===== src/rtl/y86_mc_ctrl_if.sv =====
// Handshake and status bundle between the Y86 multi-cycle controller and the datapath.
// The master modport is the controller side; the slave modport is the datapath/memory side.
interface y86_mc_ctrl_if #(
    parameter int CNT_WID = 32
);
    logic [3:0]         icode;
    logic               instr_valid;
    logic               imem_error;
    logic               mem_ready;
    logic               dmem_error;
    logic               fetch_en;
    logic               decode_en;
    logic               exec_en;
    logic               mem_req;
    logic               mem_write;
    logic               wb_en;
    logic               pc_en;
    logic [3:0]         stat;
    logic               halted;
    logic [CNT_WID-1:0] retired;
    logic [CNT_WID-1:0] cycles;

    modport master (
        input  icode, instr_valid, imem_error, mem_ready, dmem_error,
        output fetch_en, decode_en, exec_en, mem_req, mem_write, wb_en, pc_en,
        output stat, halted, retired, cycles
    );

    modport slave (
        output icode, instr_valid, imem_error, mem_ready, dmem_error,
        input  fetch_en, decode_en, exec_en, mem_req, mem_write, wb_en, pc_en,
        input  stat, halted, retired, cycles
    );
endinterface


===== src/rtl/y86_mc_ctrl.sv =====
// Multi-cycle sequencer for the Y86 datapath: stage enables, bounded data-memory
// handshake, per-icode stage skipping, sticky status and retire/cycle counters.
module y86_mc_ctrl #(
    parameter int DATA_WID = 32,
    parameter int CNT_WID  = 32,
    parameter int MAX_WAIT = 15
) (
    input logic           CLK,
    input logic           RST,
    y86_mc_ctrl_if.master bus
);
    typedef enum logic [2:0] {
        S_FETCH,
        S_DECODE,
        S_EXECUTE,
        S_MEMORY,
        S_WRITEBACK,
        S_PCUPD,
        S_HALT
    } state_t;

    localparam logic [3:0] STAT_AOK = 4'd1;
    localparam logic [3:0] STAT_HLT = 4'd2;
    localparam logic [3:0] STAT_ADR = 4'd3;
    localparam logic [3:0] STAT_INS = 4'd4;

    // wait_cnt only has to reach MAX_WAIT-1 before the timeout fires
    localparam int                  WAIT_WID  = (MAX_WAIT > 1) ? $clog2(MAX_WAIT) : 1;
    localparam logic [WAIT_WID-1:0] WAIT_LAST = WAIT_WID'(MAX_WAIT - 1);

    if (MAX_WAIT < 1 || DATA_WID < 1) begin : g_param_check
        $error("y86_mc_ctrl: MAX_WAIT and DATA_WID must be at least 1");
    end

    state_t              state, state_n;
    logic [3:0]          stat_q, stat_n;
    logic [3:0]          icode_q;
    logic [WAIT_WID-1:0] wait_cnt;
    logic [CNT_WID-1:0]  retired_q;
    logic [CNT_WID-1:0]  cycles_q;

    always_ff @(posedge CLK) begin
        if (RST) begin
            state     <= S_FETCH;
            stat_q    <= STAT_AOK;
            icode_q   <= '0;
            wait_cnt  <= '0;
            retired_q <= '0;
            cycles_q  <= '0;
        end else begin
            state  <= state_n;
            stat_q <= stat_n;
            if (state == S_FETCH)
                icode_q <= bus.icode;
            if (state == S_MEMORY && !bus.mem_ready)
                wait_cnt <= wait_cnt + 1'b1;
            else
                wait_cnt <= '0;
            if (state == S_PCUPD)
                retired_q <= retired_q + 1'b1;
            if (state != S_HALT)
                cycles_q <= cycles_q + 1'b1;
        end
    end

    always_comb begin
        state_n = state;
        stat_n  = stat_q;
        unique case (state)
            S_FETCH: begin
                if (bus.imem_error) begin
                    state_n = S_HALT;
                    stat_n  = STAT_ADR;
                end else if (!bus.instr_valid) begin
                    state_n = S_HALT;
                    stat_n  = STAT_INS;
                end else begin
                    state_n = S_DECODE;
                end
            end
            S_DECODE: begin
                if (icode_q == 4'h0) begin
                    state_n = S_HALT;
                    stat_n  = STAT_HLT;
                end else begin
                    state_n = S_EXECUTE;
                end
            end
            S_EXECUTE: begin
                if (icode_q inside {4'h4, 4'h5, 4'h8, 4'h9, 4'hA, 4'hB})
                    state_n = S_MEMORY;
                else if (icode_q inside {4'h2, 4'h3, 4'h6})
                    state_n = S_WRITEBACK;
                else
                    state_n = S_PCUPD;
            end
            S_MEMORY: begin
                if (bus.mem_ready) begin
                    if (bus.dmem_error) begin
                        state_n = S_HALT;
                        stat_n  = STAT_ADR;
                    end else if (icode_q inside {4'h5, 4'h8, 4'h9, 4'hA, 4'hB}) begin
                        state_n = S_WRITEBACK;
                    end else begin
                        state_n = S_PCUPD;
                    end
                end else if (wait_cnt == WAIT_LAST) begin
                    state_n = S_HALT;
                    stat_n  = STAT_ADR;
                end
            end
            S_WRITEBACK: state_n = S_PCUPD;
            S_PCUPD:     state_n = S_FETCH;
            S_HALT:      state_n = S_HALT;
            default:     state_n = S_HALT;
        endcase
    end

    always_comb begin
        bus.fetch_en  = (state == S_FETCH);
        bus.decode_en = (state == S_DECODE);
        bus.exec_en   = (state == S_EXECUTE);
        bus.mem_req   = (state == S_MEMORY);
        bus.mem_write = (state == S_MEMORY) && (icode_q inside {4'h4, 4'h8, 4'hA});
        bus.wb_en     = (state == S_WRITEBACK);
        bus.pc_en     = (state == S_PCUPD);
        bus.halted    = (state == S_HALT);
        bus.stat      = stat_q;
        bus.retired   = retired_q;
        bus.cycles    = cycles_q;
    end
endmodule


===== src/flat_wrapper.sv =====
// flat-port wrapper written by rule: the top's interface ports become plain ports
module y86_mc_ctrl_flat 
#(
    parameter int DATA_WID = 32,
    parameter int CNT_WID  = 32,
    parameter int MAX_WAIT = 15
)
  (CLK, RST, bus_icode, bus_instr_valid, bus_imem_error, bus_mem_ready, bus_dmem_error, bus_fetch_en, bus_decode_en, bus_exec_en, bus_mem_req, bus_mem_write, bus_wb_en, bus_pc_en, bus_stat, bus_halted, bus_retired, bus_cycles);
  y86_mc_ctrl_if #(.CNT_WID(CNT_WID)) bus_i ();
  input logic CLK;
  input logic RST;
  input wire logic [$bits(bus_i.icode)-1:0] bus_icode;
  input wire logic [$bits(bus_i.instr_valid)-1:0] bus_instr_valid;
  input wire logic [$bits(bus_i.imem_error)-1:0] bus_imem_error;
  input wire logic [$bits(bus_i.mem_ready)-1:0] bus_mem_ready;
  input wire logic [$bits(bus_i.dmem_error)-1:0] bus_dmem_error;
  output wire logic [$bits(bus_i.fetch_en)-1:0] bus_fetch_en;
  output wire logic [$bits(bus_i.decode_en)-1:0] bus_decode_en;
  output wire logic [$bits(bus_i.exec_en)-1:0] bus_exec_en;
  output wire logic [$bits(bus_i.mem_req)-1:0] bus_mem_req;
  output wire logic [$bits(bus_i.mem_write)-1:0] bus_mem_write;
  output wire logic [$bits(bus_i.wb_en)-1:0] bus_wb_en;
  output wire logic [$bits(bus_i.pc_en)-1:0] bus_pc_en;
  output wire logic [$bits(bus_i.stat)-1:0] bus_stat;
  output wire logic [$bits(bus_i.halted)-1:0] bus_halted;
  output wire logic [$bits(bus_i.retired)-1:0] bus_retired;
  output wire logic [$bits(bus_i.cycles)-1:0] bus_cycles;
  assign bus_i.icode = bus_icode;
  assign bus_i.instr_valid = bus_instr_valid;
  assign bus_i.imem_error = bus_imem_error;
  assign bus_i.mem_ready = bus_mem_ready;
  assign bus_i.dmem_error = bus_dmem_error;
  assign bus_fetch_en = bus_i.fetch_en;
  assign bus_decode_en = bus_i.decode_en;
  assign bus_exec_en = bus_i.exec_en;
  assign bus_mem_req = bus_i.mem_req;
  assign bus_mem_write = bus_i.mem_write;
  assign bus_wb_en = bus_i.wb_en;
  assign bus_pc_en = bus_i.pc_en;
  assign bus_stat = bus_i.stat;
  assign bus_halted = bus_i.halted;
  assign bus_retired = bus_i.retired;
  assign bus_cycles = bus_i.cycles;
  y86_mc_ctrl #(.DATA_WID(DATA_WID), .CNT_WID(CNT_WID), .MAX_WAIT(MAX_WAIT)) u_core (.CLK(CLK), .RST(RST), .bus(bus_i));
endmodule

===== config.mk =====
export PLATFORM = ihp-sg13g2
export DESIGN_NAME = y86_mc_ctrl_flat
export DESIGN_NICKNAME = d
export VERILOG_FILES = /design/src/rtl/y86_mc_ctrl_if.sv /design/src/rtl/y86_mc_ctrl.sv /design/src/flat_wrapper.sv
export SDC_FILE = /design/constraint.sdc
export NUM_CORES = 1
export LEC_CHECK = 0
export ABC_AREA = 1
export BUFFER_PORTS_ARGS = -buffer_cell sg13g2_buf_2
export CORE_MARGIN = 20
export CORE_UTILIZATION = 50
export DETAILED_ROUTE_END_ITERATION = 10
export PLACE_DENSITY = 0.78
export SLEW_MARGIN = 0
export SYNTH_ARGS = -nofsm -noshare
export SYNTH_HDL_FRONTEND = slang
export SYNTH_SLANG_ARGS = --single-unit

===== constraint.sdc =====
create_clock -name CLK -period 1.85 [get_ports CLK]
set_input_delay 0.185 -clock CLK [delete_from_list [all_inputs] [get_ports CLK]]
set_output_delay 0.185 -clock CLK [all_outputs]
set_load 0.03 [all_outputs]

# --- Word-level counts from Yosys, hierarchy flattened ---
# Cells that the tools add are included.
op_classes:
  n_reduce_logical: 12
  addsub: 3
  n_bitwise: 1
  n_mul: 0
  muxes: 17
  shifts: 0
  n_div: 0
  eq_ne: 21
  order_cmp: 0
op_table:
  columns: ["cell", "n"]
  rows:
  - ["32-bit by 1-bit adder with 32-bit output (second input constant)", 2]
  - ["4-bit two-way mux", 6]
  - ["3-bit two-way mux", 7]
  - ["4-bit == test (second input constant)", 5]
  - ["3-bit one-hot mux with 6 select lines", 1]
  - ["4-bit by 3-bit == test with 1-bit output (second input constant)", 3]
  - ["4-bit one-hot mux with 3 select lines", 1]
  - ["3-bit == test (second input constant)", 3]
  - ["3-bit inequality test (second input constant)", 3]
  - ["3-bit nonzero test", 3]
  - ["4-bit by 2-bit == test with 1-bit output (second input constant)", 2]
  - ["3-bit by 2-bit == test with 1-bit output (second input constant)", 2]
  - ["6-bit nonzero test", 1]
  - ["5-bit AND reduction", 1]
  - ["5-bit nonzero test", 1]
  - ["4-bit by 1-bit adder with 4-bit output (second input constant)", 1]
  - ["4-bit logical NOT", 1]
  - ["3-bit by 1-bit == test with 1-bit output (second input constant)", 1]
  - ["3-bit logical NOT", 1]
  - ["3-bit by 2-bit inequality test with 1-bit output (second input constant)", 1]
  - ["1-bit logical AND", 2]
  - ["1-bit two-way mux", 2]
  - ["2-bit by 1-bit inequality test with 1-bit output (second input constant)", 1]
  - ["2-bit OR reduction", 1]
  - ["other kinds (2)", 2]
word_totals:
  latchBits: 0
  input_bits: 10
  ram_bits: 0
  output_inout_bits: 76
  mem_bits_ro: 0
  mem_count: 0
  word_cells: 60
  regBits: 79

# --- Depth between registers and ports, before layout ---
# Gate-level depths: netlist of run 1.
logic_depth:
  ltp_word: 6
  mapped_depth: 15
  ltp_nobuf: 15

# --- Worst setup path before layout of run 1 ---
# OpenSTA, ideal clock, no wires.
synth_timing:
  path_kind: "register to register"
  from: "reg u_core.cycles_q[0] (netlist: u_core.bus.cycles[0])"
  to: "reg u_core.cycles_q[31] (netlist: u_core.bus.cycles[31])"
  setup_time_ns: 0.118
  t_arrival_ns: 1.766
  required_time_ns: 1.732
  slack_ns: -0.034
  path_stages_with_launch: 15
  synth_period_minus_slack_ns: 1.884
  path_buffers: 0
  cell_sequence: "dfrbpq_1 -> nand2_1 -> nor2_1 -> nand2_1 -> nor2b_1 -> nand3_1 -> nor3_2 -> nand4_1 -> nor3_2 -> nand4_1 -> nor3_2 -> nand2_1 -> nor2b_1 -> nand2_1 -> nor2b_1"
synth_via:
  elab_chain_len: 1
synth_lines:
  columns: ["element", "line", "text"]
  rows:
  - ["start: declaration", "y86_mc_ctrl.sv:40", "logic [CNT_WID-1:0] cycles_q;"]
  - ["start signal: assignment", "y86_mc_ctrl.sv:62", "cycles_q <= cycles_q + 1'b1;"]
  - ["32-bit by 1-bit adder with 32-bit output", "y86_mc_ctrl.sv:62", null]
# No other way between the ends.
# A chain may end at the register's enable or synchronous reset.

# --- Worst setup path after layout of run 1 ---
layout_timing:
  from: "reg u_core.state[1]"
  to: "reg u_core.retired_q[26] (netlist: u_core.bus.retired[26])"
layout_via:
  elab_chain_len: 1
layout_lines:
  columns: ["element", "line", "text"]
  rows:
  - ["start: declaration", "y86_mc_ctrl.sv:35", "state_t state, state_n;"]
  - ["start signal: assignment", "y86_mc_ctrl.sv:51", "state <= state_n;"]
  - ["3-bit == test", "y86_mc_ctrl.sv:59", "if (state == S_PCUPD)"]
  - ["end signal: assignment", "y86_mc_ctrl.sv:60", "retired_q <= retired_q + 1'b1;"]
  - ["end: declaration", "y86_mc_ctrl.sv:39", "logic [CNT_WID-1:0] retired_q;"]
# No other way between the ends.

==> results of run 1 <==
cell families (layout without fill, tap and decap cells):
kind of cell | count (synthesis) | count (layout) | share of synthesized area
AOI/OAI and AO/OA | 23 | 23 | 0.03053
xor gates and xnor gates | 1 | 1 | 0.002124
buffers and inverters | 75 | 269 | 0.06318
DFF | 78 | 78 | 0.5591
other | 2 | 79 | 0.002124
and+or+nand+nor | 276 | 276 | 0.3430
path summary, 6_finish.rpt:
kind / to / cells after the start / slack [ps]
worst min register to register: u_core.wait_cnt[0] / 1 / 300
worst min-delay path: u_core.bus.retired[25] / 2 / 50
worst max register to register: u_core.bus.retired[26] / 15 / -60
worst max-delay path: u_core.bus.retired[26] / 15 / -60
worst register-to-register path, stage delays in order, from the launching register on:
cell	delay [ps]
dfrbpq_2	190
inv_4	30
nand3_1	130
nor3_2	110
buf_1	110
nand4_1	150
nor3_2	120
nand2_2	80
nor2b_2	70
nand2_2	80
nor3_2	110
nand4_1	200
nor3_2	200
and2_1	150
nor2_2	40
nor2b_2	40
cells in the mapped netlist, drive strengths merged:
| cell | count | share of area |
|---|---|---|
| inv | 65 | 0.053 |
| nand4 | 9 | 0.014 |
| nor4 | 2 | 0.0032 |
| nand3b | 1 | 0.0019 |
| dfrbpq | 78 | 0.56 |
| tiehi | 1 | 0.0011 |
| nand3 | 15 | 0.020 |
| nor3 | 78 | 0.11 |
| and2 | 6 | 0.0080 |
| buf | 10 | 0.011 |
| nor2 | 99 | 0.11 |
| a21oi | 15 | 0.020 |
| tielo | 1 | 0.0011 |
| nand2 | 42 | 0.046 |
| xnor2 | 1 | 0.0021 |
| nor2b | 22 | 0.030 |
| and3 | 2 | 0.0037 |
| o21ai | 8 | 0.011 |
what timing repair did:
item                       in CTS  in global routing
setup endpoints to repair       4                 25
resized for setup               1                 34
pin swaps                       7                 18
setup buffers                  38                 36
hold buffers                    0                  0
routing by layer:
metal | routed length [µm] | part of all wire | up-vias
Metal4 | 608 | 0.042 | 0
Metal3 | 5939 | 0.41 | 117
Metal1 | - | - | 1972
Metal5 | 0 | 0 | -
Metal2 | 7966 | 0.55 | 1611
sequential cells by signal (all words and copies together) (netlist names):
register / count
u_core.state: 3
u_core.bus.retired: 32
u_core.bus.cycles: 32
u_core.icode_q: 4
u_core.bus.stat: 3
u_core.wait_cnt: 4
report_power, final:
group | switching (µW) | total (µW) | internal [µW]
combinational | 395 | 594 | 198
sequential | 53.4 | 2490 | 2440
clock | 457 | 1190 | 732
total | 906 | 4270 | 3370
cells in the final DEF (no fill, tap or decap), types with 15 or more instances in the layout:
cell type | netlist | final
tiehi | 1 | 78
nand2_1 | 40 | 32
buf_2 | 0 | 87
nor2_1 | 99 | 91
nand3_1 | 15 | 15
inv_1 | 64 | 64
buf_8 | 0 | 16
nor3_1 | 71 | 66
a21oi_1 | 15 | 15
dfrbpq_1 | 78 | 70
buf_1 | 10 | 98
stage by stage:
stage	utilization	cell area (µm²)	total power, µW	setup WS (ps)
after floorplan	-	7401	2894	-5.953
after global placement	0.6254	8272	3046	58.45
after detailed placement	0.6254	8272	3065	-105.2
after CTS	0.6841	9048	4276	3.483
after global routing	0.7075	9359	4438	-207.3
final	0.7075	9359	4274	-61.66
final cells by class:
cell class	count	share of cell area
Sequential cell	78	0.4098
Multi-Input combinational cell	300	0.2867
Timing Repair Buffer	172	0.1503
Tie cell	79	0.06126
Clock buffer	30	0.05196
Inverter	65	0.03877
Clock inverter	2	0.001163
==> flow_summary.toml, run 1 <==
[run_status]
status = "complete, but fails checks"
violations = "fanout limit, setup timing"

[route]
vias = 3700
drc_errors = 0
initialDrtViolationCount = 188
routed_wl_um = 14510
drt_pass1_iterations = 4
vias_per_cell = 5.096
avgRoutedWirePerCell_um = 19.99
detail-route-antenna-nets = 0

[die]
rows = 30
pin_count = 86
tap_cells = 0
die_area_um2 = 24620
core_um2 = 13230
floorplan.initialDensity = 0.5167
die_h_um = 156.9
die_x_um = 156.9

[grt]
grt_remaining_overflow = 0
grt_max_degree = 17
grt_pass1_wl_um = 22130
metal3_usage = 0.1177
use_metal2 = 0.2068
grt_pass1_vias = 3616
track_usage = 0.07899
grt.busiest_layer = "Metal2"
antenna_found_initial = 0
use_metal4 = 0.002453

[clock_tree]
cts_tree = "built"
clk_path_buf_depth = 2
cts_root_buf = "buf_4"
htree_levels = 4
clock_latency_ps = 330
cts_buffers = 17
clk_pin_slew_ps = 30
cts.sinks = 78

[place]
place.gp.congestion = 0.5069
dp.cells = 631
port-buffer-count = 84
hpwl_um = 10550

[worst_setup_path]
crit_arrival_ps = 2120
worstSetupStartpointType = "flip-flop"
slowest_stage = "nand4_1"
cp_cell_sequence = "inv_4, nand3_1, nor3_2, buf_1, nand4_1, nor3_2, nand2_2, nor2b_2, nand2_2, nor3_2, nand4_1, nor3_2, and2_1, nor2_2, nor2b_2"
crit_buf_inv = 2
worstSetupPathType = "reg -> reg"
crit_start = "u_core.state[1]"
critPathCaptureType = "flip-flop"
crit_family = "simple AND/OR/NAND/NOR gates"
path_max_fanout = 6
max_stage_delay_ps = 200
cp_common_cell = "nor3_2"
r2r_start = "u_core.state[1]"
required_ps = 2060

[sta]
slew-limit-headroom = 0.9055
fin_hold_ws_ps = 47.56
slew_violations = 0
hold_violations = 0
worst_slew_pin_slew_ps = 236.9
fin_worst_skew_ps = 5.965
rsz0062_at_grt = "yes"
drv_fanout = 1
max_freq_mhz = 523.1
fin_ws_ps = -61.66
tns_ps = -106.7
setup_viol = 4
timing.final.crit_share = 1.033
finalCriticalPeriod_ps = 1912

[min_path]
min_from = "RST"
hold_class = "in -> reg"

[power]
power.density_nw_per_um2 = 456.6
p_leak_uw = 0.2855
peakVddDrop_mv = 11.13

[final_layout]
seq_area_um2 = 3836
drive_gt1_frac = 0.2107
fin_cells = 726
fillers = 649
num_antenna_cells = 0
areaGrowthSynthToFinish_pct = 36.93
layout.nets = 723
multiInputGateArea_um2 = 2683

[synth]
syn_area_um2 = 6835
ys_ff_latch = 78
ys_types = 22
ys_seq_area_frac = 0.5591
synth_area_per_cell_um2 = 15.02
synth_cells = 455
yosys_warnings = 1

[job]
max_cap_viol_count = 0
Power figures use the tool's default switching activity.
==> run 2, diff against run 1 <==
- CORE_ASPECT_RATIO: unset -> 0.9
==> flow_summary.toml, run 2 (synthesis results as in run 1) <==
[final_layout]
final_cell_area_um2 = 8956
areaGrowthSynthToFinish_pct = 31.03
num_antenna_cells = 0
fillers = 641
layout.nets = 674
final_cell_mix = "nor2_1 (94), buf_2 (84), tiehi (78)"
layout_commonest_cell = "nor2_1"
drive_gt1_frac = 0.2097

[worst_setup_path]
crit_buf_inv = 2
cp_common_cell = "nor3_2"
worstSetupStartpointType = "flip-flop"
max_stage_delay_ps = 210
cp_cell_sequence = "inv_4, nand3_1, nor3_2, nand4_1, nor3_2, nand2_2, nor2b_2, nand2_2, nor3_2, nand4_1, nor3_2, buf_1, nor2_2, nor3_2"
required_ps = 2060
r2r_end = "u_core.bus.retired[25]"
slowest_stage = "dfrbpq_2"
worstSetupPathType = "reg -> reg"
path_max_fanout = 6
crit_arrival_ps = 2030
r2r_start = "u_core.state[1]"
crit_family = "simple AND/OR/NAND/NOR gates"
r2r_slack_ps = 30
critPathCaptureType = "flip-flop"
reg2regPathDepth = 14

[sta]
slew_violations = 0
slew-limit-headroom = 0.8951
timing.final.crit_share = 0.9855
tns_ps = 0
max_freq_mhz = 548.5
worst_slew_pin_slew_ps = 263.1
setup_viol = 0
hold_violations = 0
drv_fanout = 1
finalCriticalPeriod_ps = 1823
fin_worst_skew_ps = 5.915
rsz0062_at_grt = "yes"

[power]
p_clk_frac = 0.281
net-switching-power_uw = 919.4
p_comb_frac = 0.135
p_seq_frac = 0.584
power.density_nw_per_um2 = 477.8
intPower_uw = 3359
peakVddDrop_mv = 8.732
p_sw_frac = 0.2149
p_leak_uw = 0.2975

[grt]
grt_remaining_overflow = 0
track_usage = 0.07686
antenna_found_initial = 0
grt_max_degree = 17
grt_pass1_vias = 3409
grt_pass1_wl_um = 21180

[clock_tree]
clock_latency_ps = 340
htree_levels = 4
cts_tree = "built"
cts_root_buf = "buf_4"
cts_buffers = 17
clk_path_buf_depth = 2
clk_pin_slew_ps = 30
cts.sinks = 78

[min_path]
worstHoldPathCells = 2
hold_path_end = "u_core.bus.retired[25]"
hold_class = "in -> reg"
min_from = "RST"

[route]
drt_pass1_iterations = 4
wl_metal4_um = 457
drc_errors = 0
initialDrtViolationCount = 218
routed_wl_um = 13810
vias = 3510
dr.max_layer_used = "Metal4"
avgRoutedWirePerCell_um = 20.39
metal3_length_um = 5490
detail-route-antenna-nets = 0
vias_per_cell = 5.185
drt-metal2-wl_um = 7858

[die]
die_x_um = 163.2
die_h_um = 150.9
core_um2 = 13010
die_area_um2 = 24640
tap_cells = 0
floorplan.initialDensity = 0.5255
pin_count = 86
rows = 28

[job]
max_cap_viol_count = 0

[run_status]
status = "complete, but fails checks"
violations = "fanout limit"

[place]
port-buffer-count = 84
hpwl_um = 10750
place.gp.congestion = 0.5186
placed_area_um2 = 8257
==> run 2: cell count changes in the layout (fill, tap and decap cells not counted), sizes merged <==
cell	previous run	this run
buf	202	153
==> run 2: through the flow <==
step	total power [µW]	hold WS [ps]	utilization	cells	setup slack, ps
3_5_place_dp	3075	279.4	0.6349	629	-24.46
3_3_place_gp	3053	275.7	0.6349	629	54.82
2_1_floorplan	2894	255.1	-	532	-5.953
6_report	4279	28.93	0.6886	677	26.82
5_1_grt	4436	11.24	0.6886	677	-131.2
4_1_cts	4277	6.640	0.6754	665	-17.32
==> run 2: worst max-delay path by stage <==
stage / cells after the start / end / from / slack (ps)
3_5_place_dp: 14 / u_core.bus.cycles[31] / u_core.bus.cycles[1] / -20
6_report: 14 / u_core.bus.retired[25] / u_core.state[1] / 30
4_1_cts: 14 / u_core.bus.retired[26] / u_core.state[1] / -20
2_1_floorplan: 14 / u_core.bus.cycles[31] / u_core.bus.cycles[2] / -6
3_3_place_gp: 14 / u_core.bus.cycles[31] / u_core.bus.cycles[0] / 50
5_1_grt: 13 / u_core.bus.cycles[31] / u_core.bus.cycles[15] / -130
==> run 2: layout make-up <==
type / instances / area [µm²] / area share
tie: 79 / 573.4 / 0.06402
sequential: 78 / 3839 / 0.4287
clock buffer: 30 / 486.3 / 0.05429
multi-input combinational: 300 / 2638 / 0.2946
clock inverter: 2 / 10.89 / 0.001216
inverter: 65 / 362.9 / 0.04052
timing repair buffer: 123 / 1045 / 0.1167
==> run 2: what timing repair did <==
action                                  CTS  global route
pin swaps                                 2            13
setup buffers                             4            13
hold buffers                              0             0
resized for setup                         0            25
endpoints found under the setup margin    5            12
==> run 2: routing by layer <==
layer	GRT usage	vias to the layer above
Metal5	0	-
Metal3	0.1098	105
Metal1	-	1883
Metal4	0.001525	0
Metal2	0.2095	1522
==> run 2: power groups by stage <==
stage                     combinational, µW  sequential (µW)  clock, µW
after CTS                               556             2500       1230
after global placement                  536             2520          0
after floorplan                         347             2550          0
after global routing                    634             2510       1290
after detailed placement                554             2520          0
final                                   576             2500       1200
==> run 2: worst reg2reg max path, stage by stage, from the launching register on <==
cell,delay [ps]
dfrbpq_2,210
inv_4,30
nand3_1,120
nor3_2,110
nand4_1,150
nor3_2,120
nand2_2,70
nor2b_2,90
nand2_2,70
nor3_2,110
nand4_1,160
nor3_2,190
buf_1,130
nor2_2,40
nor3_2,90
==> run 3, diff against run 2 <==
- CORE_UTILIZATION: 50 -> 45
- PLACE_DENSITY: 0.78 -> 0.72
==> flow_summary.toml, run 3 (synthesis results as in run 1) <==
[worst_setup_path]
crit_arrival_ps = 2130
worstSetupStartpointType = "flip-flop"
max_stage_delay_ps = 200
required_ps = 2070
worstSetupPathType = "reg -> reg"
cp_cell_sequence = "inv_4, nand3_1, nor3_2, nand4_1, nor3_2, nand2_2, nor2b_2, nand2_2, nor3_2, nand4_1, nor3_2, buf_2, a21oi_2, nor2b_2"
path_max_fanout = 5
r2r_end = "u_core.bus.retired[26]"
reg2regPathDepth = 14
crit_start = "u_core.state[1]"
r2r_slack_ps = -60
slowest_stage = "dfrbpq_2"
r2r_start = "u_core.state[1]"
cp_common_cell = "nor3_2"
critPathCaptureType = "flip-flop"

[final_layout]
final_cell_mix = "nor2_1 (93), buf_2 (85), tiehi (78)"
num_antenna_cells = 0
final_cell_area_um2 = 9007
layout.nets = 682
layout_commonest_cell = "nor2_1"
drive_gt1_frac = 0.2047
areaGrowthSynthToFinish_pct = 31.78
postLayoutCoreUtil = 0.6128

[min_path]
hold_path_end = "u_core.bus.retired[25]"
min_from = "RST"
hold_class = "in -> reg"
worstHoldPathCells = 2

[place]
place.gp.congestion = 0.5161
port-buffer-count = 84
dp_slack_ps = -35.84
hpwl_um = 10400
placed_area_um2 = 8272

[route]
vias_per_cell = 5.015
detail-route-antenna-nets = 0
drt_pass1_iterations = 4
routed_wl_um = 13620
drc_errors = 0
avgRoutedWirePerCell_um = 19.92
vias = 3430
initialDrtViolationCount = 177

[clock_tree]
cts_root_buf = "buf_4"
htree_levels = 4
clk_path_buf_depth = 2
cts_buffers = 17
hold_buffers = 0
cts.sinks = 78
clk_pin_slew_ps = 30
cts_tree = "built"
clock_latency_ps = 340

[power]
power.density_nw_per_um2 = 476.3
peakVddDrop_mv = 6.691
p_leak_uw = 0.3857
total_power_uw = 4289

[run_status]
violations = "fanout limit, setup timing"
status = "complete, but fails checks"

[job]
max_cap_viol_count = 0

[grt]
grt_max_degree = 17
track_usage = 0.06939
grt_pass1_vias = 3422
grt_pass1_wl_um = 20760
grt_remaining_overflow = 0
antenna_found_initial = 0

[die]
floorplan.initialDensity = 0.4651
die_h_um = 156.9
core_um2 = 14700
tap_cells = 0
die_area_um2 = 26660
die_x_um = 169.9
pin_count = 86
rows = 30

[sta]
timing.final.crit_share = 1.033
worst_slew_pin_slew_ps = 244.0
fin_ws_ps = -61.87
slew-limit-headroom = 0.9027
drv_fanout = 1
hold_violations = 0
setup_viol = 4
finalCriticalPeriod_ps = 1912
slew_violations = 0
fin_worst_skew_ps = 7.836
rsz0062_at_grt = "yes"
max_freq_mhz = 523.0
## run 3: worst max path at each step
stage                             endpoint  slack, ps  cells after the start
floorplan            u_core.bus.cycles[31]         -6                     14
global placement     u_core.bus.cycles[31]         70                     14
detailed placement   u_core.bus.cycles[31]        -40                     14
CTS                  u_core.bus.cycles[31]          2                     14
global route        u_core.bus.retired[26]       -170                     14
finish              u_core.bus.retired[26]        -60                     14
## run 3: layout make-up
type                    count  area, µm²
multi-input cells         300       2644
repair buffers            131       1105
clock inverters             2      10.89
fillers                   836       5690
inverters                  65      361.1
tie cells                  79      573.4
flip-flops and latches     78       3834
clock buffers              29      479.0
## run 3: metrics by stage
stage,instances,TNS (ps),hold slack [ps]
floorplan,532,-5.953,255.1
global placement,631,0,267.6
detailed placement,631,-35.84,275.2
CTS,662,0,14.78
global route,684,-874.1,10.30
finish,684,-134.1,18.31
## run 3: what timing repair did
action | 4_1_cts | 5_1_grt
endpoints found under the setup margin | 2 | 9
gates resized for setup | 1 | 22
setup buffers | 0 | 23
pin swaps | 0 | 16
## run 3: power breakdown
part | switching (µW) | internal [µW] | total (µW)
Clock | 464 | 728 | 1190
Sequential | 60.0 | 2440 | 2500
Combinational | 401 | 200 | 600
## run 3: critical path: cells and delay by family (launching register included)
family          cells  cell delay [ps]
buf+inv             2              160
simple gates       11             1400
compound gates      1               50
flops               1              200
## run 3: layer usage
metal | GRT usage | vias to the layer above | routed length [µm] | part of all wire
Metal1 | - | 1892 | - | -
Metal2 | 0.1758 | 1475 | 7525 | 0.55
Metal3 | 0.1077 | 63 | 5701 | 0.42
Metal4 | 0.003161 | 0 | 397 | 0.029
Metal5 | 0 | - | 0 | 0
